The PDK used here is ASAP7 with modified .lib files: the timing, capacitance and power values were changed, while the .lef, .gds and wire RC files are unchanged. All results below are for the modified .lib, and differ from what the original PDK gives.

**config.mk**
```make
export PLATFORM = asap7
export DESIGN_NAME = riscv_load_tag_tracker_flat
export DESIGN_NICKNAME = d
export VERILOG_FILES = /design/src/rtl/riscv_load_tag_tracker_pkg.sv /design/src/rtl/riscv_load_tag_tracker_if.sv /design/src/rtl/riscv_tag_byte_select.sv /design/src/rtl/riscv_load_tag_tracker.sv /design/src/flat_wrapper.sv
export SDC_FILE = /design/constraint.sdc
export NUM_CORES = 1
export LEC_CHECK = 0
export BC_NLDM_LIB_FILES = /design/modified/asap7sc7p5t_AO_RVT_FF_nldm_211120.lib /design/modified/asap7sc7p5t_INVBUF_RVT_FF_nldm_220122.lib /design/modified/asap7sc7p5t_OA_RVT_FF_nldm_211120.lib /design/modified/asap7sc7p5t_SIMPLE_RVT_FF_nldm_211120.lib /design/modified/asap7sc7p5t_SEQ_RVT_FF_nldm_220123.lib
export BUFFER_PORTS_ARGS = -buffer_cell BUFx2_ASAP7_75t_R
export CORE_MARGIN = 1
export CORE_UTILIZATION = 57
export CORNER = BC
export CTS_CLUSTER_SIZE = 25
export DETAILED_ROUTE_END_ITERATION = 10
export PLACE_DENSITY = 0.8
export SLEW_MARGIN = 10
export SYNTH_ARGS = -nofsm -noshare
export SYNTH_HDL_FRONTEND = slang
export SYNTH_HIERARCHICAL = 1
export SYNTH_MINIMUM_KEEP_SIZE = 0
export SYNTH_SLANG_ARGS = --single-unit
```
**constraint.sdc**
```tcl
# times in ps, capacitances in fF
create_clock -name clk -period 270 [get_ports clk]
set_input_delay 81 -clock clk [delete_from_list [all_inputs] [get_ports clk]]
set_output_delay 81 -clock clk [all_outputs]
set_load 1 [all_outputs]
```
**src/rtl/riscv_load_tag_tracker_pkg.sv**
```systemverilog
// rtl/riscv_load_tag_tracker_pkg.sv - shared types and encodings for the load tag tracker
//
// Purpose: byte count, data-type and phase encodings, FIFO entry layout and
// the phase FSM state type used by the tracker and its byte-select helper.
// Ports: none (package).
package riscv_load_tag_tracker_pkg;

  localparam int LSU_TAG_BYTES = 4;

  // data_type encodings (2'b10 and 2'b11 are both byte accesses)
  localparam logic [1:0] DTYPE_WORD = 2'b00;
  localparam logic [1:0] DTYPE_HALF = 2'b01;

  // misaligned phase encodings
  localparam logic [1:0] PHASE_SINGLE = 2'b00;
  localparam logic [1:0] PHASE_FIRST  = 2'b01;
  localparam logic [1:0] PHASE_SECOND = 2'b10;

  typedef enum logic {
    LT_IDLE    = 1'b0,
    LT_PARTIAL = 1'b1
  } load_tag_state_t;

  typedef struct packed {
    logic       we;
    logic [1:0] dtype;
    logic [1:0] offset;
    logic [1:0] phase;
    logic       rs1_tag;
  } tag_entry_t;

  function automatic logic [1:0] encode_phase(input logic misaligned, input logic first);
    if (misaligned) return PHASE_SECOND;
    if (first)      return PHASE_FIRST;
    return PHASE_SINGLE;
  endfunction

endpackage

```
**src/rtl/riscv_load_tag_tracker_if.sv**
```systemverilog
// rtl/riscv_load_tag_tracker_if.sv - request/response/tag bundle between LSU, memory and tracker
//
// Purpose: groups the grant-time request attributes, the memory response and
// the tracker outputs.
// Modports: master = LSU/memory side (drives request and response, reads tags),
//           slave  = tracker side.
interface riscv_load_tag_tracker_if;
  logic       data_req_ex_i;
  logic       data_gnt_i;
  logic       data_we_ex_i;
  logic [1:0] data_type_ex_i;
  logic [1:0] data_addr_offset_ex_i;
  logic       data_misaligned_ex_i;
  logic       data_misaligned_first_ex_i;
  logic       rs1_tag_ex_i;
  logic       data_rvalid_i;
  logic [3:0] data_rdata_tag_i;
  logic       lsu_tag_stall_o;
  logic       regfile_wdata_tag_o;
  logic       rs1_tag_wb_o;
  logic       tag_valid_o;
  logic       protocol_err_o;

  modport master (
    output data_req_ex_i, data_gnt_i, data_we_ex_i, data_type_ex_i,
           data_addr_offset_ex_i, data_misaligned_ex_i, data_misaligned_first_ex_i,
           rs1_tag_ex_i, data_rvalid_i, data_rdata_tag_i,
    input  lsu_tag_stall_o, regfile_wdata_tag_o, rs1_tag_wb_o, tag_valid_o,
           protocol_err_o
  );

  modport slave (
    input  data_req_ex_i, data_gnt_i, data_we_ex_i, data_type_ex_i,
           data_addr_offset_ex_i, data_misaligned_ex_i, data_misaligned_first_ex_i,
           rs1_tag_ex_i, data_rvalid_i, data_rdata_tag_i,
    output lsu_tag_stall_o, regfile_wdata_tag_o, rs1_tag_wb_o, tag_valid_o,
           protocol_err_o
  );
endinterface

```
**src/rtl/riscv_tag_byte_select.sv**
```systemverilog
// rtl/riscv_tag_byte_select.sv - reduce per-byte memory tags to one load tag
//
// Purpose: builds the byte coverage mask of one memory response from the
// access type, address offset and misaligned phase, then ORs the covered tags.
// Ports: data_type_i (access size), offset_i (addr[1:0]), phase_i (single/
//        first/second), rdata_tag_i (per-byte tags), tag_o (reduced tag).
module riscv_tag_byte_select
  import riscv_load_tag_tracker_pkg::*;
(
  input  logic [1:0]               data_type_i,
  input  logic [1:0]               offset_i,
  input  logic [1:0]               phase_i,
  input  logic [LSU_TAG_BYTES-1:0] rdata_tag_i,
  output logic                     tag_o
);

  logic [LSU_TAG_BYTES-1:0] mask;

  always_comb begin
    mask = '0;
    case (data_type_i)
      DTYPE_WORD: begin
        // the first/single beat holds bytes offset..3, the second beat
        // holds the wrapped-around low bytes 0..offset-1
        for (int i = 0; i < LSU_TAG_BYTES; i++) begin
          if (phase_i == PHASE_SECOND) mask[i] = (2'(i) < offset_i);
          else                         mask[i] = (2'(i) >= offset_i);
        end
      end
      DTYPE_HALF: begin
        if (offset_i == 2'd3) mask = (phase_i == PHASE_SECOND) ? 4'b0001 : 4'b1000;
        else                  mask = 4'b0011 << offset_i;
      end
      default: mask = 4'b0001 << offset_i;
    endcase
  end

  assign tag_o = |(mask & rdata_tag_i);

endmodule

```
**src/rtl/riscv_load_tag_tracker.sv**
```systemverilog
// rtl/riscv_load_tag_tracker.sv - tracks outstanding data requests and produces load tags
//
// Purpose: records request attributes at grant, pops them on rvalid, reduces
// the per-byte response tag and merges the two halves of misaligned loads.
// Ports: clk, rst_n (async active-low), bus (slave modport: request fields,
//        response, stall, load tag, rs1 tag, tag valid, protocol error).
module riscv_load_tag_tracker
  import riscv_load_tag_tracker_pkg::*;
#(
  parameter int DEPTH = 2
) (
  input  logic                           clk,
  input  logic                           rst_n,
  riscv_load_tag_tracker_if.slave        bus
);

  localparam int AW = $clog2(DEPTH);
  localparam int CW = $clog2(DEPTH) + 1;

  tag_entry_t       fifo [DEPTH];
  logic [AW-1:0]    wr_ptr, rd_ptr;
  logic [CW-1:0]    count;
  load_tag_state_t  state, state_next;
  logic             partial, partial_next;

  logic       empty, full, push, pop;
  tag_entry_t head, new_entry;
  logic       head_tag;

  assign empty = (count == '0);
  assign full  = (count == CW'(DEPTH));
  assign pop   = bus.data_rvalid_i & ~empty;
  // a push into a full FIFO only fits when the head leaves in the same cycle
  assign push  = bus.data_req_ex_i & bus.data_gnt_i & (~full | pop);
  assign head  = fifo[rd_ptr];

  assign new_entry = '{we:      bus.data_we_ex_i,
                       dtype:   bus.data_type_ex_i,
                       offset:  bus.data_addr_offset_ex_i,
                       phase:   encode_phase(bus.data_misaligned_ex_i,
                                             bus.data_misaligned_first_ex_i),
                       rs1_tag: bus.rs1_tag_ex_i};

  riscv_tag_byte_select u_byte_select (
    .data_type_i (head.dtype),
    .offset_i    (head.offset),
    .phase_i     (head.phase),
    .rdata_tag_i (bus.data_rdata_tag_i),
    .tag_o       (head_tag)
  );

  always_ff @(posedge clk or negedge rst_n) begin
    if (!rst_n) begin
      wr_ptr  <= '0;
      rd_ptr  <= '0;
      count   <= '0;
      state   <= LT_IDLE;
      partial <= 1'b0;
      for (int i = 0; i < DEPTH; i++) fifo[i] <= '0;
    end else begin
      state   <= state_next;
      partial <= partial_next;
      if (push) begin
        fifo[wr_ptr] <= new_entry;
        wr_ptr       <= wr_ptr + AW'(1);
      end
      if (pop) rd_ptr <= rd_ptr + AW'(1);
      case ({push, pop})
        2'b10:   count <= count + CW'(1);
        2'b01:   count <= count - CW'(1);
        default: count <= count;
      endcase
    end
  end

  always_comb begin
    state_next              = state;
    partial_next            = partial;
    bus.tag_valid_o         = 1'b0;
    bus.regfile_wdata_tag_o = 1'b0;
    bus.rs1_tag_wb_o        = 1'b0;
    bus.protocol_err_o      = 1'b0;

    if (bus.data_rvalid_i && empty) begin
      bus.protocol_err_o = 1'b1;
    end else if (pop && !head.we) begin
      if (state == LT_PARTIAL && head.phase == PHASE_SECOND) begin
        bus.tag_valid_o         = 1'b1;
        bus.regfile_wdata_tag_o = partial | head_tag;
        bus.rs1_tag_wb_o        = head.rs1_tag;
        partial_next            = 1'b0;
        state_next              = LT_IDLE;
      end else begin
        // an unexpected beat while waiting for a second half drops the
        // partial tag so it cannot leak into this load's result
        if (state == LT_PARTIAL) bus.protocol_err_o = 1'b1;
        partial_next = 1'b0;
        state_next   = LT_IDLE;
        case (head.phase)
          PHASE_SINGLE: begin
            bus.tag_valid_o         = 1'b1;
            bus.regfile_wdata_tag_o = head_tag;
            bus.rs1_tag_wb_o        = head.rs1_tag;
          end
          PHASE_FIRST: begin
            partial_next = head_tag;
            state_next   = LT_PARTIAL;
          end
          default: bus.protocol_err_o = 1'b1;  // second half with no first half
        endcase
      end
    end
  end

  assign bus.lsu_tag_stall_o = full;

endmodule

```
**src/flat_wrapper.sv**
```systemverilog
// flat-port wrapper written by rule: the top's interface ports become plain ports
module riscv_load_tag_tracker_flat import riscv_load_tag_tracker_pkg::*;
#(
  parameter int DEPTH = 2
)
  (clk, rst_n, bus_data_req_ex_i, bus_data_gnt_i, bus_data_we_ex_i, bus_data_type_ex_i, bus_data_addr_offset_ex_i, bus_data_misaligned_ex_i, bus_data_misaligned_first_ex_i, bus_rs1_tag_ex_i, bus_data_rvalid_i, bus_data_rdata_tag_i, bus_lsu_tag_stall_o, bus_regfile_wdata_tag_o, bus_rs1_tag_wb_o, bus_tag_valid_o, bus_protocol_err_o);
  riscv_load_tag_tracker_if bus_i ();
  input  logic clk;
  input  logic rst_n;
  input wire logic [$bits(bus_i.data_req_ex_i)-1:0] bus_data_req_ex_i;
  input wire logic [$bits(bus_i.data_gnt_i)-1:0] bus_data_gnt_i;
  input wire logic [$bits(bus_i.data_we_ex_i)-1:0] bus_data_we_ex_i;
  input wire logic [$bits(bus_i.data_type_ex_i)-1:0] bus_data_type_ex_i;
  input wire logic [$bits(bus_i.data_addr_offset_ex_i)-1:0] bus_data_addr_offset_ex_i;
  input wire logic [$bits(bus_i.data_misaligned_ex_i)-1:0] bus_data_misaligned_ex_i;
  input wire logic [$bits(bus_i.data_misaligned_first_ex_i)-1:0] bus_data_misaligned_first_ex_i;
  input wire logic [$bits(bus_i.rs1_tag_ex_i)-1:0] bus_rs1_tag_ex_i;
  input wire logic [$bits(bus_i.data_rvalid_i)-1:0] bus_data_rvalid_i;
  input wire logic [$bits(bus_i.data_rdata_tag_i)-1:0] bus_data_rdata_tag_i;
  output wire logic [$bits(bus_i.lsu_tag_stall_o)-1:0] bus_lsu_tag_stall_o;
  output wire logic [$bits(bus_i.regfile_wdata_tag_o)-1:0] bus_regfile_wdata_tag_o;
  output wire logic [$bits(bus_i.rs1_tag_wb_o)-1:0] bus_rs1_tag_wb_o;
  output wire logic [$bits(bus_i.tag_valid_o)-1:0] bus_tag_valid_o;
  output wire logic [$bits(bus_i.protocol_err_o)-1:0] bus_protocol_err_o;
  assign bus_i.data_req_ex_i = bus_data_req_ex_i;
  assign bus_i.data_gnt_i = bus_data_gnt_i;
  assign bus_i.data_we_ex_i = bus_data_we_ex_i;
  assign bus_i.data_type_ex_i = bus_data_type_ex_i;
  assign bus_i.data_addr_offset_ex_i = bus_data_addr_offset_ex_i;
  assign bus_i.data_misaligned_ex_i = bus_data_misaligned_ex_i;
  assign bus_i.data_misaligned_first_ex_i = bus_data_misaligned_first_ex_i;
  assign bus_i.rs1_tag_ex_i = bus_rs1_tag_ex_i;
  assign bus_i.data_rvalid_i = bus_data_rvalid_i;
  assign bus_i.data_rdata_tag_i = bus_data_rdata_tag_i;
  assign bus_lsu_tag_stall_o = bus_i.lsu_tag_stall_o;
  assign bus_regfile_wdata_tag_o = bus_i.regfile_wdata_tag_o;
  assign bus_rs1_tag_wb_o = bus_i.rs1_tag_wb_o;
  assign bus_tag_valid_o = bus_i.tag_valid_o;
  assign bus_protocol_err_o = bus_i.protocol_err_o;
  riscv_load_tag_tracker #(.DEPTH(DEPTH)) u_core (.clk(clk), .rst_n(rst_n), .bus(bus_i));
endmodule
```
**asap7_excerpts/config.mk**
```make
# From asap7/config.mk (excerpt)
# The design's config.mk overrides what is set with ?=.
export DONT_USE_CELLS          = *x1p*_ASAP7* *xp*_ASAP7*
export DONT_USE_CELLS          += SDF* ICG*
export IO_PLACER_H             ?= M4
export IO_PLACER_V             ?= M5
export MIN_ROUTING_LAYER       ?= M2
export MIN_CLK_ROUTING_LAYER   ?= M4
export MAX_ROUTING_LAYER       ?= M7
```
**asap7_excerpts/tech.lef**
```lef
# From asap7/lef/asap7_tech_1x_201209.lef (excerpt)
LAYER M2
  TYPE ROUTING ;
  DIRECTION HORIZONTAL ;
  WIDTH 0.018 ;
  PITCH 0.045 0.036 ;
END M2
LAYER M3
  TYPE ROUTING ;
  DIRECTION VERTICAL ;
  PITCH 0.036 ;
  WIDTH 0.018 ;
END M3
LAYER M4
  TYPE ROUTING ;
  DIRECTION HORIZONTAL ;
  PITCH 0.048 ;
  WIDTH 0.024 ;
END M4
LAYER M5
  TYPE ROUTING ;
  DIRECTION VERTICAL ;
  PITCH 0.048 ;
  WIDTH 0.024 ;
END M5
LAYER M6
  TYPE ROUTING ;
  DIRECTION HORIZONTAL ;
  PITCH 0.064 ;
  WIDTH 0.032 ;
END M6
LAYER M7
  TYPE ROUTING ;
  DIRECTION VERTICAL ;
  PITCH 0.064 ;
  WIDTH 0.032 ;
  TYPE ROUTING ;
  DIRECTION VERTICAL ;
END M7
# From asap7/lef/asap7sc7p5t_28_R_1x_220121a.lef (excerpt)
SITE asap7sc7p5t
  CLASS CORE ;
  SIZE 0.054 BY 0.270 ;
END asap7sc7p5t
```
**asap7_excerpts/setRC.tcl**
```tcl
# From asap7/setRC.tcl (excerpt)
# kohm/um and fF/um, for estimates until the routed wires are extracted.
set_layer_rc -layer M2 -resistance 4.62311E-02 -capacitance 1.84542E-01
set_layer_rc -layer M3 -resistance 3.63251E-02 -capacitance 1.53955E-01
set_layer_rc -layer M4 -resistance 2.03083E-02 -capacitance 1.89434E-01
set_layer_rc -layer M5 -resistance 1.93005E-02 -capacitance 1.71593E-01
set_layer_rc -layer M6 -resistance 1.18619E-02 -capacitance 1.76146E-01
set_layer_rc -layer M7 -resistance 1.25311E-02 -capacitance 1.47030E-01
set_wire_rc -signal -resistance 3.23151E-02 -capacitance 1.73323E-01
set_wire_rc -clock -resistance 5.13971E-02 -capacitance 1.44549E-01
```
**asap7_excerpts/modified/cells.lib**
```liberty
/* modified .lib (not the original values) */
/* Excerpt of the modified library that the flow read. Cells: for some kinds of gate, the type with
   the most instances after synthesis (run 1). It also covers part of the worst setup path after
   synthesis (run 1). Some of that path's arcs have their delay table, with only the index points
   near the path's slews and loads. Of an arc's conditions, only those that set its delay on the
   path are kept. Further tables are examples, with their first few index points only. All files
   have the units and conditions of the first. Everything else is left out. */
/* /design/modified/asap7sc7p5t_AO_RVT_FF_nldm_211120.lib (modified) */
library (asap7sc7p5t_AO_RVT_FF_nldm_211120) {
  delay_model : table_lookup;
  capacitive_load_unit (1,ff);
  leakage_power_unit : "1pW";
  time_unit : "1ps";
  voltage_unit : "1V";
  nom_voltage : 0.77;
  lu_table_template (delay_template_7x7_x1) {
    variable_1 : input_net_transition;
    variable_2 : total_output_net_capacitance;
  }
  power_lut_template (power_template_7x7_x1) {
    variable_1 : input_transition_time;
    variable_2 : total_output_net_capacitance;
  }
  cell (AO21x1_ASAP7_75t_R) {
    area : 0.08748;
    leakage_power () {
      value : 145.987;
    }
    pin (Y) {
      direction : output;
      function : "(A1 * A2) + (B)";
      timing () {
        related_pin : "B";
        timing_sense : positive_unate;
        timing_type : combinational;
        when : "(!A1 * A2)";
        cell_fall (delay_template_7x7_x1) {
          index_1 ("5, 10, 20");
          index_2 ("1.44, 2.88, 5.76");
          values ( \
            "14.5936, 17.8171, 23.6975", \
            "15.5426, 18.7566, 24.646", \
            "17.3363, 20.5697, 26.4619" \
          );
        }
      }
      internal_power () {
        related_pin : "B";
        when : "(!A1 * !A2)";
        rise_power (power_template_7x7_x1) {
          index_1 ("5, 10, 20");
          index_2 ("0.72, 1.44");
          values ( \
            "0.0784747, 0.0821665", \
            "0.0747067, 0.0777445", \
            "0.0725004, 0.0752541" \
          );
        }
      }
    }
    pin (A1) {
      direction : input;
      capacitance : 0.458806;
    }
    pin (A2) {
      direction : input;
      capacitance : 0.469288;
    }
    pin (B) {
      direction : input;
      capacitance : 0.469503;
    }
  }
}
/* /design/modified/asap7sc7p5t_INVBUF_RVT_FF_nldm_220122.lib (modified) */
library (asap7sc7p5t_INVBUF_RVT_FF_nldm_211120) {
  lu_table_template (delay_template_7x7_x1) {
    variable_1 : input_net_transition;
    variable_2 : total_output_net_capacitance;
  }
  cell (BUFx2_ASAP7_75t_R) {
    area : 0.0729;
    leakage_power () {
      value : 184.395;
    }
    pin (Y) {
      direction : output;
      function : "A";
      timing () {
        related_pin : "A";
        timing_sense : positive_unate;
        timing_type : combinational;
        cell_rise (delay_template_7x7_x1) {
          index_1 ("5, 10, 20");
          index_2 ("1.44, 2.88, 5.76");
          values ( \
            "8.85477, 10.4506, 13.2804", \
            "9.91875, 11.5105, 14.342", \
            "11.8043, 13.3861, 16.2104" \
          );
        }
      }
    }
    pin (A) {
      direction : input;
      capacitance : 0.542419;
    }
  }
  cell (INVx1_ASAP7_75t_R) {
    area : 0.04374;
    leakage_power () {
      value : 55.7737;
    }
    pin (Y) {
      direction : output;
      function : "!A";
    }
    pin (A) {
      direction : input;
      capacitance : 0.622182;
    }
  }
  cell (INVx2_ASAP7_75t_R) {
    area : 0.05832;
    pin (Y) {
      direction : output;
      function : "!A";
      timing () {
        related_pin : "A";
        timing_sense : negative_unate;
        timing_type : combinational;
        cell_fall (delay_template_7x7_x1) {
          index_1 ("5, 10, 20");
          index_2 ("1.44, 2.88");
          values ( \
            "3.80312, 5.27376", \
            "4.75056, 6.54522", \
            "5.97366, 8.3688" \
          );
        }
      }
    }
    pin (A) {
      direction : input;
      capacitance : 1.20161;
    }
  }
}
/* /design/modified/asap7sc7p5t_OA_RVT_FF_nldm_211120.lib (modified) */
library (asap7sc7p5t_OA_RVT_FF_nldm_211120) {
  lu_table_template (delay_template_7x7_x1) {
    variable_1 : input_net_transition;
    variable_2 : total_output_net_capacitance;
  }
  power_lut_template (power_template_7x7_x1) {
    variable_1 : input_transition_time;
    variable_2 : total_output_net_capacitance;
  }
  cell (OA211x2_ASAP7_75t_R) {
    area : 0.11664;
    pin (Y) {
      direction : output;
      function : "(A1 * B * C) + (A2 * B * C)";
      timing () {
        related_pin : "B";
        timing_sense : positive_unate;
        timing_type : combinational;
        when : "(A1 * A2 * C)";
        cell_fall (delay_template_7x7_x1) {
          index_1 ("10, 20");
          index_2 ("1.44, 2.88, 5.76");
          values ( \
            "19.5512, 21.6217, 24.9219", \
            "21.8032, 23.8766, 27.1781" \
          );
        }
      }
    }
    pin (A1) {
      direction : input;
      capacitance : 0.411286;
    }
    pin (A2) {
      direction : input;
      capacitance : 0.433518;
    }
    pin (B) {
      direction : input;
      capacitance : 0.332133;
    }
    pin (C) {
      direction : input;
      capacitance : 0.339918;
    }
  }
  cell (OA21x2_ASAP7_75t_R) {
    area : 0.10206;
    leakage_power () {
      value : 136.152;
    }
    pin (Y) {
      direction : output;
      function : "(A1 * B) + (A2 * B)";
      internal_power () {
        related_pin : "B";
        when : "(!A1 * A2)";
        rise_power (power_template_7x7_x1) {
          index_1 ("5, 10, 20");
          index_2 ("1.44, 2.88, 5.76");
          values ( \
            "0.249843, 0.261405, 0.274289", \
            "0.243054, 0.253849, 0.267418", \
            "0.237581, 0.245306, 0.250064" \
          );
        }
      }
    }
    pin (A1) {
      direction : input;
      capacitance : 0.469951;
    }
    pin (A2) {
      direction : input;
      capacitance : 0.492852;
    }
    pin (B) {
      direction : input;
      capacitance : 0.483604;
    }
  }
}
/* /design/modified/asap7sc7p5t_SIMPLE_RVT_FF_nldm_211120.lib (modified) */
library (asap7sc7p5t_SIMPLE_RVT_FF_nldm_250407) {
  lu_table_template (delay_template_7x7) {
    variable_1 : input_net_transition;
    variable_2 : total_output_net_capacitance;
  }
  cell (AND2x4_ASAP7_75t_R) {
    area : 0.1458;
    pin (Y) {
      direction : output;
      function : "(A * B)";
      timing () {
        related_pin : "B";
        timing_sense : positive_unate;
        timing_type : combinational;
        cell_fall (delay_template_7x7) {
          index_1 ("20, 40");
          index_2 ("2.88, 5.76");
          values ( \
            "18.0034, 20.1982", \
            "22.618, 24.9326" \
          );
        }
      }
    }
    pin (A) {
      direction : input;
      capacitance : 1.1847;
    }
    pin (B) {
      direction : input;
      capacitance : 1.14166;
    }
  }
  cell (AND3x1_ASAP7_75t_R) {
    area : 0.08748;
    cell_leakage_power : 81.2477;
    leakage_power () {
      value : 81.2477;
    }
    pin (Y) {
      direction : output;
      function : "(A * B * C)";
    }
    pin (A) {
      direction : input;
      capacitance : 0.685988;
    }
    pin (B) {
      direction : input;
      capacitance : 0.643069;
    }
    pin (C) {
      direction : input;
      capacitance : 0.677688;
    }
  }
  cell (NAND2x1_ASAP7_75t_R) {
    area : 0.08748;
    cell_leakage_power : 119.027;
    leakage_power () {
      value : 119.027;
    }
    pin (Y) {
      direction : output;
      function : "(!A) + (!B)";
      timing () {
        related_pin : "A";
        timing_sense : negative_unate;
        timing_type : combinational;
        cell_rise (delay_template_7x7) {
          index_1 ("5, 10");
          index_2 ("0.72, 1.44, 2.88");
          values ( \
            "4.80806, 6.04946, 8.46257", \
            "5.82427, 7.07308, 9.50262" \
          );
        }
      }
    }
    pin (A) {
      direction : input;
      capacitance : 0.949502;
    }
    pin (B) {
      direction : input;
      capacitance : 0.950884;
    }
  }
  cell (NOR2x1_ASAP7_75t_R) {
    area : 0.08748;
    cell_leakage_power : 90.8283;
    leakage_power () {
      value : 90.8283;
    }
    pin (Y) {
      direction : output;
      function : "(!A * !B)";
      timing () {
        related_pin : "A";
        timing_sense : negative_unate;
        timing_type : combinational;
        cell_rise (delay_template_7x7) {
          index_1 ("5, 10");
          index_2 ("0.72, 1.44, 2.88");
          values ( \
            "6.31528, 8.07355, 11.5125", \
            "7.44964, 9.26403, 12.7202" \
          );
        }
      }
    }
    pin (A) {
      direction : input;
      capacitance : 0.947813;
    }
    pin (B) {
      direction : input;
      capacitance : 0.960645;
    }
  }
  cell (OR3x1_ASAP7_75t_R) {
    area : 0.08748;
    cell_leakage_power : 110.666;
    leakage_power () {
      value : 110.666;
    }
    pin (Y) {
      direction : output;
      function : "(A) + (B) + (C)";
    }
    pin (A) {
      direction : input;
      capacitance : 0.607936;
    }
    pin (B) {
      direction : input;
      capacitance : 0.570264;
    }
    pin (C) {
      direction : input;
      capacitance : 0.601029;
    }
  }
  cell (OR4x1_ASAP7_75t_R) {
    area : 0.10206;
    pin (Y) {
      direction : output;
      function : "(A) + (B) + (C) + (D)";
      timing () {
        related_pin : "D";
        timing_sense : positive_unate;
        timing_type : combinational;
        cell_fall (delay_template_7x7) {
          index_1 ("5, 10");
          index_2 ("0.72, 1.44, 2.88, 5.76");
          values ( \
            "19.8724, 22.117, 25.7884, 31.9688", \
            "20.4925, 22.7354, 26.403, 32.5829" \
          );
        }
      }
    }
    pin (A) {
      direction : input;
      capacitance : 0.610945;
    }
    pin (B) {
      direction : input;
      capacitance : 0.57069;
    }
    pin (C) {
      direction : input;
      capacitance : 0.569471;
    }
    pin (D) {
      direction : input;
      capacitance : 0.586312;
    }
  }
  cell (TIEHIx1_ASAP7_75t_R) {
    area : 0.04374;
    cell_leakage_power : 1.9459;
    leakage_power () {
      value : 1.9459;
    }
    pin (H) {
      direction : output;
      function : "1";
    }
  }
  cell (XNOR2x2_ASAP7_75t_R) {
    area : 0.16038;
    cell_leakage_power : 251.615;
    leakage_power () {
      value : 251.615;
    }
    pin (Y) {
      direction : output;
      function : "(A * B) + (!A * !B)";
      timing () {
        related_pin : "A";
        timing_sense : non_unate;
        timing_type : combinational;
        cell_rise (delay_template_7x7) {
          index_1 ("5, 10, 20");
          index_2 ("1.44, 2.88, 5.76");
          values ( \
            "22.3941, 24.8429, 29.2394", \
            "23.642, 26.0966, 30.4886", \
            "25.8259, 28.2774, 32.6808" \
          );
        }
      }
    }
    pin (A) {
      direction : input;
      capacitance : 0.822502;
    }
    pin (B) {
      direction : input;
      capacitance : 0.770898;
    }
  }
}
/* /design/modified/asap7sc7p5t_SEQ_RVT_FF_nldm_220123.lib (modified) */
library (asap7sc7p5t_SEQ_RVT_FF_nldm_220123) {
  lu_table_template (delay_template_7x7) {
    variable_1 : input_net_transition;
    variable_2 : total_output_net_capacitance;
  }
  power_lut_template (passive_power_template_7x1) {
    variable_1 : input_transition_time;
  }
  cell (DFFASRHQNx1_ASAP7_75t_R) {
    area : 0.37908;
    leakage_power () {
      value : 459.517;
    }
    pin (QN) {
      direction : output;
      function : "IQN";
      timing () {
        related_pin : "CLK";
        timing_sense : non_unate;
        timing_type : rising_edge;
        cell_fall (delay_template_7x7) {
          index_1 ("5, 10");
          index_2 ("1.44, 2.88, 5.76");
          values ( \
            "28.7129, 33.1972, 40.0368", \
            "29.8043, 34.2891, 41.1267" \
          );
        }
      }
    }
    pin (CLK) {
      direction : input;
      capacitance : 0.402522;
      internal_power () {
        when : "(!D * !RESETN * !SETN * !QN)";
        rise_power (passive_power_template_7x1) {
          index_1 ("5, 10");
          values ( \
            "0.30774, 0.303287" \
          );
        }
      }
    }
    pin (D) {
      direction : input;
      capacitance : 0.498743;
    }
    pin (RESETN) {
      direction : input;
      capacitance : 0.642327;
    }
    pin (SETN) {
      direction : input;
      capacitance : 0.931568;
    }
    ff (IQN,IQNN) {
      clear : "!SETN";
      clocked_on : "CLK";
      next_state : "!D";
      preset : "!RESETN";
    }
  }
}
```
# results with the modified .lib
Cells and area after synthesis (run 1), for the excerpt's cell types
Cells by type
  INVx1: count 27, area of all instances 1.181 µm²
  DFFASRHQNx1: count 22, area of all instances 8.340 µm²
  OA21x2: count 14, area of all instances 1.429 µm²
  AO21x1: count 14, area of all instances 1.225 µm²
  NAND2x1: count 11, area of all instances 0.962 µm²
  OR3x1: count 10, area of all instances 0.875 µm²
  AND3x1: count 8, area of all instances 0.700 µm²
  OA211x2: count 6, area of all instances 0.700 µm²
  BUFx2: count 6, area of all instances 0.437 µm²
  OR4x1: count 4, area of all instances 0.408 µm²
  XNOR2x2: count 3, area of all instances 0.481 µm²
  NOR2x1: count 3, area of all instances 0.262 µm²
  INVx2: count 2, area of all instances 0.117 µm²
  AND2x4: count 1, area of all instances 0.146 µm²
  TIEHIx1: count 1, area of all instances 0.044 µm²
  other types (15): count 28, area of all instances 3.412 µm²
  all cells: count 160, area of all instances 20.718 µm²

Worst setup path after synthesis (run 1), arc by arc
OpenSTA, ideal clock, no wires.
Launch
  path kind: flip-flop to output port
  launch clock arrival: 0.0 ps
Arc by arc
  DFFASRHQNx1: timing arc CLK to QN, edges rise to fall, input slew 0.0 ps, load capacitance 4.47 fF, cell delay 35.9 ps
  AND2x4: timing arc B to Y, edges fall to fall, input slew 24.4 ps, load capacitance 1.14 fF, cell delay 17.7 ps
  AO21x1: timing arc B to Y, edges fall to fall, input slew 5.4 ps, load capacitance 3.77 fF, cell delay 19.7 ps
  INVx1: timing arc A to Y, edges fall to rise, input slew 18.3 ps, load capacitance 2.60 fF, cell delay 12.4 ps
  INVx2: timing arc A to Y, edges rise to fall, input slew 16.5 ps, load capacitance 1.71 fF, cell delay 6.0 ps
  OR4x1: timing arc D to Y, edges fall to fall, input slew 6.9 ps, load capacitance 1.65 fF, cell delay 22.9 ps
  OA211x2: timing arc B to Y, edges fall to fall, input slew 11.5 ps, load capacitance 0.47 fF, cell delay 18.5 ps
  OA21x2: timing arc A1 to Y, edges fall to fall, input slew 6.3 ps, load capacitance 0.59 fF, cell delay 11.4 ps
  OR4x1: timing arc D to Y, edges fall to fall, input slew 4.3 ps, load capacitance 0.81 fF, cell delay 20.1 ps
  OA21x2: timing arc A1 to Y, edges fall to fall, input slew 8.1 ps, load capacitance 1.00 fF, cell delay 12.2 ps
At the end point
  arrival: 176.6 ps
  data required time: 189.0 ps
  path slack: 12.4 ps

# results with the modified .lib
==> impl_metrics.env, run 1 <==
export IMPL_clk_pin_slew_ps=17
export IMPL_hpwl_um=294
export IMPL_wl_per_cell_um=1.54
export IMPL_grt_pass1_wl_um=644
export IMPL_drv_cap=0
export IMPL_area_delta_synth_final_pct=20.5
export IMPL_grt_ovfl_total=0
export IMPL_p_comb_share_pct=58.9
export IMPL_ys_top_cells_by_count="INVx1, DFFASRHQNx1, AO21x1, OA21x2, NAND2x1"
export IMPL_wl_um=386
export IMPL_yosysSeqAreaShare_pct=40.3
export IMPL_slew_headroom_pct=77.4
export IMPL_hp_class="flip-flop to flip-flop"
export IMPL_setup_ws_ps=-8.27
export IMPL_grt_max_degree=23
export IMPL_yosys_register_bits=22
export IMPL_diodes=0
export IMPL_synth_top_cell_area_share_pct=40.3
export IMPL_fmax_mhz=3590
export IMPL_place_gp_congestion=0.471
export IMPL_p_sw_w=0.000290
export IMPL_clk_latency_ps=23
export IMPL_sw_frac_of_total_pct=40.0
export IMPL_initialDrtViolationCount=20
export IMPL_finalClockSkew_ps=1.88
export IMPL_synthAdderAreaFrac_pct=0
export IMPL_dieArea_um2=64.4
export IMPL_drc_errors=0
export IMPL_cts_tree="built"
export IMPL_drt_first_pass_iters=2
export IMPL_grt_usage_pct=7.56
export IMPL_ys_top_cells_by_area="DFFASRHQNx1, OA21x2, AO21x1"
export IMPL_post_route_period_util_pct=103
export IMPL_fin_crit_ps=278
export IMPL_syn_area_um2=20.7
export IMPL_final_cells=250
export IMPL_tightest_slew_ps=72.3
export IMPL_yosysMostFrequentCell="INVx1"
export IMPL_status="complete, but fails checks"
export IMPL_start_util_pct=58.2
export IMPL_synth_compound_area_share_pct=25.8
export IMPL_dr_wl_m4_um=36
export IMPL_fp_dieW_um=8.03
export IMPL_synthSimpleGateAreaFrac_pct=22.3
export IMPL_hold_viol_final=0
export IMPL_htreeDepth=1
export IMPL_row_count=22
export IMPL_cts_root_buf="BUFx2"
export IMPL_ios=22
export IMPL_critPathCaptureType="output pin"
export IMPL_syn_area_per_cell_um2=0.129
export IMPL_dr_total_vias=1588
export IMPL_rsz0062_at_grt="true"
export IMPL_dr_max_layer_used="M5"
export IMPL_yosys_warnings=34
export IMPL_routed_wl_m3_um=201
export IMPL_powerDensity_nw_per_um2=29000
export IMPL_setup_viol=1
export IMPL_numCtsBuffers=3
export IMPL_clockBufferDepth=2
export IMPL_p_int_w=0.000435
export IMPL_io_buffers=21
export IMPL_core_um2=35.6
export IMPL_cp_start_kind="flip-flop"
export IMPL_ys_flop_type="DFFASRHQNx1"
export IMPL_fp_dieH_um=8.03
export IMPL_synth_cell_types=30
export IMPL_final_nets=224
export IMPL_drive_gt1_share_pct=35.0
export IMPL_finalSetupTns_ps=-8.27
export IMPL_clockPowerShare_pct=7.7
export IMPL_ant_nets=0
export IMPL_synth_largest_area_cell="DFFASRHQNx1"
export IMPL_path_max_fanout=5
export IMPL_place_inst=241
export IMPL_cellLeakagePower_nw=21.3
export IMPL_worstPathRequired_ps=189
export IMPL_syn_inst=160
export IMPL_arrival_ps=197
export IMPL_first_global_vias=1476
export IMPL_clock_sinks=22
export IMPL_viasPerCell=6.35
export IMPL_violations="negative setup slack"
export IMPL_hold_buffers=0
export IMPL_critPathKind="flip-flop to output pin"
export IMPL_synth_comb_area_leader="compound AO/OA/AOI/OAI gates"
export IMPL_maxSlewViolCount=0
export IMPL_peakVddDrop_v=0.00716
export IMPL_synthArstFlopShare_pct=100
export IMPL_fillCellCount=206
export IMPL_p_seq_share_pct=33.4
export IMPL_synth_xor_area_share_pct=2.32
export IMPL_drt_m2_wl_um=134
[flip-flops by register name, indices dropped and copies added (netlist names)]
name / cells
u_core/partial: 1
u_core/state: 1
u_core/wr_ptr: 1
u_core/fifo: 16
u_core/count: 2
u_core/rd_ptr: 1
[worst max-delay path, cell delays in order (launching register included)]
cell	delay, ps
DFFASRHQNx1	36
BUFx3	12
AND2x4	13
AO21x1	13
INVx2	8
OR4x1	23
OA211x2	19
OA21x2	12
OR4x1	18
OA21x2	12
BUFx3	8
[per-layer routing]
| layer | track usage, % | vias up |
|---|---|---|
| M3 | 16.0 | 102 |
| M5 | 2.51 | 0 |
| M6 | 0 | 0 |
| M4 | 1.89 | 16 |
| M2 | 16.3 | 855 |
| M1 | - | 615 |
| M7 | 0 | - |
[final timing paths]
| path | from | endpoint | slack (ps) | cells past startpoint |
|---|---|---|---|---|
| worst max register to register | u_core/rd_ptr | u_core/partial | 100 | 9 |
| worst min-delay path | u_core/fifo[2] | u_core/fifo[2] | 27 | 1 |
| min in group asynchronous | rst_n | u_core/wr_ptr | 63 | 1 |
| max in group asynchronous | rst_n | u_core/fifo[12] | 197 | 1 |
| worst max-delay path | u_core/rd_ptr | bus_regfile_wdata_tag_o | -8 | 10 |
| worst min register to register | u_core/fifo[2] | u_core/fifo[2] | 27 | 1 |
[through the flow]
step | instance area, um^2 | power (W) | util, % | setup slack, ps | hold slack (ps)
finish | 25.0 | 0.000725 | 70.1 | -8.27 | 27.3
detailed placement | 24.0 | 0.000642 | 67.5 | 6.04 | 27.2
CTS | 24.8 | 0.000715 | 69.7 | -8.67 | 27.5
global route | 25.0 | 0.000757 | 70.1 | -13.6 | 28.1
global placement | 24.0 | 0.000632 | 67.5 | 8.84 | 26.5
floorplan | 21.6 | 0.000594 | - | 12.4 | 24.1
[what timing repair did]
item	4_1_cts	5_1_grt
setup endpoints to repair	1	1
pin swaps	3	2
gates resized for setup	2	1
setup buffers	4	1
hold endpoints to repair	0	0
[power by group through the flow]
stage | combinational, W | clock [W] | sequential (W)
2_1_floorplan | 0.000371 | 0 | 0.000224
3_3_place_gp | 0.000388 | 0 | 0.000244
3_5_place_dp | 0.000396 | 0 | 0.000246
4_1_cts | 0.000417 | 0.0000561 | 0.000241
5_1_grt | 0.000450 | 0.0000595 | 0.000247
6_report | 0.000427 | 0.0000557 | 0.000242
[layout make-up]
class                   instances  area (um^2)  share of cell area, %
multi-input cells             101         10.5                   42.1
flip-flops and latches         22         8.34                   33.4
repair buffers                 28         2.16                   8.64
inverters                      29         1.31                   5.26
well taps                      44         1.28                   5.14
tie cells                      22        0.962                   3.86
clock buffers                   4        0.394                   1.58
[layout by cell type, fill, tap and decap left out, drive strengths merged]
cell type,netlist,final
OR4,4,4
AO21,15,15
INV,29,29
NAND2,11,11
AO33,1,1
AO211,1,1
AND5,1,1
AND2,8,8
BUF,7,32
TIEHI,1,22
AO31,1,1
DFFASRHQN,22,22
OA31,1,1
XNOR2,3,3
OA21,14,14
OR3,10,10
AO22,1,1
AOI21,3,3
OAI21,4,4
OA211,6,6
OR5,1,1
AND4,4,4
NOR2,3,3
AND3,8,8
AO32,1,1
[cells by family (layout without fill, tap and decap cells)]
| family | count (synthesis) | count (layout) |
|---|---|---|
| AO/OA/AOI/OAI | 48 | 48 |
| XOR/XNOR | 3 | 3 |
| buffers and inverters | 36 | 61 |
| flip-flops | 22 | 22 |
| other | 1 | 22 |
| AND/OR/NAND/NOR | 50 | 50 |
Power figures use the tool's default switching activity.
==> run 2, diff against run 1 <==
--- a/config.mk
+++ b/config.mk
@@ -13,6 +13,7 @@
 export CTS_CLUSTER_SIZE = 25
 export DETAILED_ROUTE_END_ITERATION = 10
 export PLACE_DENSITY = 0.8
+export REMOVE_ABC_BUFFERS = 1
 export SLEW_MARGIN = 10
 export SYNTH_ARGS = -nofsm -noshare
 export SYNTH_HDL_FRONTEND = slang
# results with the modified .lib
==> run 2 against run 1 <==
The flow still finishes with violations (negative setup slack); sequential cell count stayed put; setup slack got worse by 2.3 ps; hold slack got worse by 0.13 ps; largest power group unchanged; utilization fell by 0.25 points; critical path depth is the same; count of clock-buffer cells in the layout unchanged; power is 0.98% lower; largest cell class unchanged; combinational power decreased by 2%; clock skew decreased by 0.075 ps; non-clock buffer count down 1; first-iteration DRC count grew 45%; critical path type unchanged; via count is 0.31% higher.
==> impl_metrics.env, run 2 (synthesized netlist as in run 1, its figures left out) <==
export IMPL_status="complete, but fails checks"
export IMPL_violations="negative setup slack"
export IMPL_holdPathStages=1
export IMPL_fp_dieW_um=8.03
export IMPL_powerDensity_nw_per_um2=28800
export IMPL_hpwl_um=298
export IMPL_clk_latency_ps=23
export IMPL_hp_start="u_core/fifo[1]"
export IMPL_r2r_setup_slack_ps=96
export IMPL_sw_frac_of_total_pct=40.2
export IMPL_drt_first_pass_iters=2
export IMPL_layout_commonest_cell="INVx1"
export IMPL_dr_wl_m4_um=28
export IMPL_post_route_period_util_pct=104
export IMPL_top_register="u_core/fifo"
export IMPL_p_int_w=0.000429
export IMPL_place_inst=241
export IMPL_row_count=22
export IMPL_htreeDepth=1
export IMPL_setup_viol=1
export IMPL_start_util_pct=58.2
export IMPL_dr_total_vias=1593
export IMPL_maxSlewViolCount=0
export IMPL_hold_buffers=0
export IMPL_rsz0062_at_grt="true"
export IMPL_initialDrtViolationCount=29
export IMPL_grt_pass1_wl_um=629
export IMPL_fp_dieH_um=8.03
export IMPL_slew_headroom_pct=77.6
export IMPL_tightest_slew_ps=71.8
export IMPL_p_seq_share_pct=33.9
export IMPL_drc_errors=0
export IMPL_peakVddDrop_v=0.00748
export IMPL_diodes=0
export IMPL_clockPowerShare_pct=7.7
export IMPL_r2r_end="u_core/partial"
export IMPL_clock_sinks=22
export IMPL_core_um2=35.6
export IMPL_utilization_pct=69.9
export IMPL_place_gp_congestion=0.482
export IMPL_io_buffers=21
export IMPL_critPathKind="flip-flop to output pin"
export IMPL_drv_cap=0
export IMPL_cts_root_buf="BUFx2"
export IMPL_cts_tree="built"
export IMPL_p_sw_w=0.000289
export IMPL_worstPathRequired_ps=189
export IMPL_ant_nets=0
export IMPL_crit_family="simple AND/OR/NAND/NOR gates"
export IMPL_arrival_ps=200
export IMPL_hp_class="flip-flop to flip-flop"
export IMPL_p_comb_share_pct=58.4
export IMPL_final_cell_mix="INVx1, BUFx2, DFFASRHQNx1, TIEHIx1"
export IMPL_routed_wl_m3_um=195
export IMPL_fmax_mhz=3560
export IMPL_viasPerCell=6.40
export IMPL_slowest_delay_ps=40
export IMPL_numCtsBuffers=3
export IMPL_drt_m2_wl_um=137
export IMPL_largestRegisters="u_core/fifo x16, u_core/count x2"
export IMPL_grt_ovfl_total=0
export IMPL_first_global_vias=1513
export IMPL_reg2reg_depth=9
export IMPL_reg2reg_from="u_core/rd_ptr"
export IMPL_clockBufferDepth=2
export IMPL_path_max_fanout=5
export IMPL_final_cells=249
export IMPL_final_nets=223
export IMPL_grt_max_degree=23
export IMPL_crit_buf_inv=3
export IMPL_largest_reg_flops=16
export IMPL_cp_start_kind="flip-flop"
export IMPL_setup_ws_ps=-10.6
export IMPL_dieArea_um2=64.4
export IMPL_critPathCaptureType="output pin"
export IMPL_fin_crit_ps=281
export IMPL_area_delta_synth_final_pct=20.1
export IMPL_path_cells="AND2x4 -> AO21x1 -> INVx2 -> INVx2 -> OR4x1 -> OA211x2 -> OA21x2 -> OR4x1 -> OA21x2 -> BUFx3"
export IMPL_wl_um=375
export IMPL_finalClockSkew_ps=1.80
export IMPL_min_to="u_core/fifo[1]"
export IMPL_hold_viol_final=0
export IMPL_critPathSlowestCell="DFFASRHQNx1"
export IMPL_cellLeakagePower_nw=21.3
export IMPL_grt_usage_pct=7.36
export IMPL_clk_pin_slew_ps=16
export IMPL_drive_gt1_share_pct=34.6
export IMPL_ios=22
export IMPL_wl_per_cell_um=1.51
## run 2: cell count changes in the layout (fill, tap and decap cells not counted)
cell,previous run,this run
AND2x2,6,7
AND2x4,2,1
BUFx3,8,6
BUFx6f,0,1
## run 2: what timing repair did
item                       in CTS  in global routing
pin swaps                       4                  2
setup buffers                   3                  1
resized for setup               2                  0
setup endpoints to repair       1                  1
## run 2: power by group through the flow
| stage | clock (W) | sequential (W) | combinational (W) |
|---|---|---|---|
| after global routing | 0.0000580 | 0.000247 | 0.000437 |
| after detailed placement | 0 | 0.000247 | 0.000400 |
| final | 0.0000551 | 0.000244 | 0.000419 |
| after CTS | 0.0000559 | 0.000243 | 0.000411 |
| after floorplan | 0 | 0.000245 | 0.000338 |
| after global placement | 0 | 0.000244 | 0.000390 |
## run 2: worst max-delay path by stage
| stage | start | end | slack (ps) | cells after the start |
|---|---|---|---|---|
| 3_3_place_gp | u_core/rd_ptr | bus_regfile_wdata_tag_o | 9 | 10 |
| 5_1_grt | u_core/rd_ptr | bus_regfile_wdata_tag_o | -15 | 10 |
| 2_1_floorplan | u_core/rd_ptr | bus_regfile_wdata_tag_o | -5 | 9 |
| 6_report | u_core/rd_ptr | bus_regfile_wdata_tag_o | -11 | 10 |
| 3_5_place_dp | u_core/rd_ptr | bus_regfile_wdata_tag_o | 5 | 10 |
| 4_1_cts | u_core/rd_ptr | bus_regfile_wdata_tag_o | -12 | 10 |
## run 2: final cells by class
type / count / area (um^2)
Clock buffer: 4 / 0.394
Sequential cell: 22 / 8.34
Tap cell: 44 / 1.28
Multi-Input combinational cell: 101 / 10.5
Tie cell: 22 / 0.962
Timing Repair Buffer: 27 / 2.13
Fill cell: 198 / 10.7
Inverter: 29 / 1.31
## run 2: metal layers
layer / track usage, % / up-vias / share of wire, %
M1: - / 613 / -
M2: 15.3 / 871 / 37
M3: 15.9 / 93 / 52
M4: 1.95 / 16 / 7.5
M5: 2.45 / 0 / 3.7
M6: 0 / 0 / 0
M7: 0 / - / 0
## run 2: metrics by stage
stage | total power, W | hold WS [ps] | setup slack [ps] | TNS, ps | cell area (um^2)
2_1_floorplan | 0.000582 | 24.1 | -5.21 | -5.21 | 21.1
4_1_cts | 0.000710 | 27.1 | -12.1 | -12.1 | 24.8
6_report | 0.000717 | 27.2 | -10.6 | -10.6 | 24.9
3_3_place_gp | 0.000634 | 26.4 | 9.48 | 0 | 24.1
3_5_place_dp | 0.000646 | 27.1 | 5.45 | 0 | 24.1
5_1_grt | 0.000742 | 27.3 | -15.3 | -15.3 | 24.9
==> run 3, diff against run 2 <==
--- a/config.mk
+++ b/config.mk
@@ -12,6 +12,7 @@
 export CORNER = BC
 export CTS_CLUSTER_SIZE = 25
 export DETAILED_ROUTE_END_ITERATION = 10
+export GPL_TIMING_DRIVEN = 0
 export PLACE_DENSITY = 0.8
 export REMOVE_ABC_BUFFERS = 1
 export SLEW_MARGIN = 10
# results with the modified .lib
==> run 3 against run 2 <==
The run still ends with negative setup slack unresolved; utilization down 0.20 points; clock power down 25%; count of clock-buffer cells in the layout down 1; register-to-register slack about the same; critical path depth unchanged; non-clock buffer count up 1; via count down 0.50%; wire length down 0.80%; largest power group unchanged; hold slack worse by 0.30 ps; die area unchanged; global-route usage up 0.059 points; largest cell class unchanged; sequential power about the same.
==> impl_metrics.env, run 3 (synthesized netlist as in run 1, its figures left out) <==
export IMPL_tightest_slew_ps=73.9
export IMPL_grt_ovfl_total=0
export IMPL_clk_pin_slew_ps=15
export IMPL_first_global_vias=1468
export IMPL_cts_root_buf="BUFx2"
export IMPL_grt_max_degree=23
export IMPL_slew_headroom_pct=76.9
export IMPL_total_power_w=0.000706
export IMPL_hp_class="flip-flop to flip-flop"
export IMPL_whs_ps=26.9
export IMPL_cellLeakagePower_nw=21.3
export IMPL_top_register="u_core/fifo"
export IMPL_largestRegisters="u_core/fifo x16, u_core/count x2"
export IMPL_place_gp_congestion=0.479
export IMPL_arrival_ps=198
export IMPL_final_cell_mix="INVx1, BUFx2, DFFASRHQNx1, TIEHIx1, OA21x2"
export IMPL_io_buffers=21
export IMPL_worstPathRequired_ps=189
export IMPL_hold_buffers=0
export IMPL_multi_input_area_um2=10.5
export IMPL_start_util_pct=58.2
export IMPL_dr_total_vias=1585
export IMPL_ios=22
export IMPL_dr_wl_m4_um=28
export IMPL_crit_family="compound AO/OA/AOI/OAI gates"
export IMPL_hpwl_um=284
export IMPL_path_max_fanout=5
export IMPL_routed_wl_m3_um=193
export IMPL_wl_per_cell_um=1.49
export IMPL_clockBufferDepth=2
export IMPL_core_um2=35.6
export IMPL_viasPerCell=6.37
export IMPL_setup_viol=1
export IMPL_finalSetupTns_ps=-9.16
export IMPL_hold_viol_final=0
export IMPL_violations="negative setup slack"
export IMPL_wl_um=372
export IMPL_crit_buf_inv=3
export IMPL_cp_start_kind="flip-flop"
export IMPL_place_inst=239
export IMPL_ant_nets=0
export IMPL_row_count=22
export IMPL_area_delta_synth_final_pct=19.7
export IMPL_drv_cap=0
export IMPL_fin_crit_ps=279
export IMPL_grt_usage_pct=7.42
export IMPL_final_cells=249
export IMPL_fp_dieW_um=8.03
export IMPL_seq_area_um2=8.34
export IMPL_layout_commonest_cell="INVx1"
export IMPL_critPathSlowestCell="DFFASRHQNx1"
export IMPL_drt_m2_wl_um=134
export IMPL_drt_first_pass_iters=2
export IMPL_peakVddDrop_v=0.00688
export IMPL_dieArea_um2=64.4
export IMPL_fillCellCount=201
export IMPL_initialDrtViolationCount=16
export IMPL_drive_gt1_share_pct=35.1
export IMPL_htreeDepth=1
export IMPL_path_cells="BUFx3 -> AND2x4 -> AO21x1 -> INVx2 -> OR4x1 -> OA211x2 -> OA21x2 -> OR4x1 -> OA21x2 -> BUFx3"
export IMPL_post_route_period_util_pct=103
export IMPL_largest_reg_flops=16
export IMPL_setup_ws_ps=-9.16
export IMPL_drc_errors=0
export IMPL_utilization_pct=69.7
export IMPL_critPathKind="flip-flop to output pin"
export IMPL_slowest_delay_ps=37
export IMPL_numCtsBuffers=3
export IMPL_grt_pass1_wl_um=621
export IMPL_fmax_mhz=3580
export IMPL_final_nets=224
export IMPL_fp_dieH_um=8.03
export IMPL_diodes=0
export IMPL_status="complete, but fails checks"
export IMPL_maxSlewViolCount=0
export IMPL_finalClockSkew_ps=1.83
export IMPL_cts_tree="built"
export IMPL_powerDensity_nw_per_um2=28500
export IMPL_clk_latency_ps=22
export IMPL_clock_sinks=22
export IMPL_rsz0062_at_grt="true"
export IMPL_critPathCaptureType="output pin"
[run 3: repair_timing]
item	CTS	global route
gates resized for setup	3	1
endpoints found under the setup margin	1	1
pin swaps	3	3
setup buffers	3	4
[run 3: layout make-up]
cell class	count	share of cell area (%)
clock buffers	3	0.882
multi-input cells	101	42.4
repair buffers	28	8.70
inverters	29	5.29
flip-flops and latches	22	33.6
tie cells	22	3.88
well taps	44	5.17
[run 3: routing by layer]
layer | part of all wire (%) | vias up | GRT usage [%]
M1 | - | 614 | -
M2 | 36 | 860 | 15.0
M3 | 52 | 94 | 16.6
M4 | 7.5 | 17 | 1.64
M5 | 4.0 | 0 | 2.71
M6 | 0 | 0 | 0
M7 | 0 | - | 0
[run 3: through the flow]
stage / setup slack (ps) / cell area [um^2]
floorplan: -5.21 / 21.1
global placement: -27.1 / 23.9
detailed placement: -29.6 / 23.9
CTS: -13.4 / 24.4
global route: -14.1 / 24.8
finish: -9.16 / 24.8
[run 3: path summary, 6_finish.rpt]
| path | start | endpoint | slack (ps) | cells after the start |
|---|---|---|---|---|
| max reg2reg | u_core/rd_ptr | u_core/partial | 98 | 9 |
| max | u_core/rd_ptr | bus_regfile_wdata_tag_o | -9 | 10 |
| min | u_core/fifo[1] | u_core/fifo[1] | 27 | 1 |
| min in group asynchronous | rst_n | u_core/partial | 63 | 1 |
| min reg2reg | u_core/fifo[1] | u_core/fifo[1] | 27 | 1 |
| max in group asynchronous | rst_n | u_core/fifo[11] | 198 | 1 |
[run 3: power by group]
group / internal (W) / leakage [nW] / switching (W)
sequential: 0.000187 / 6.14 / 0.0000552
combinational: 0.000223 / 14.9 / 0.000200
clock: 0.0000109 / 0.277 / 0.0000302
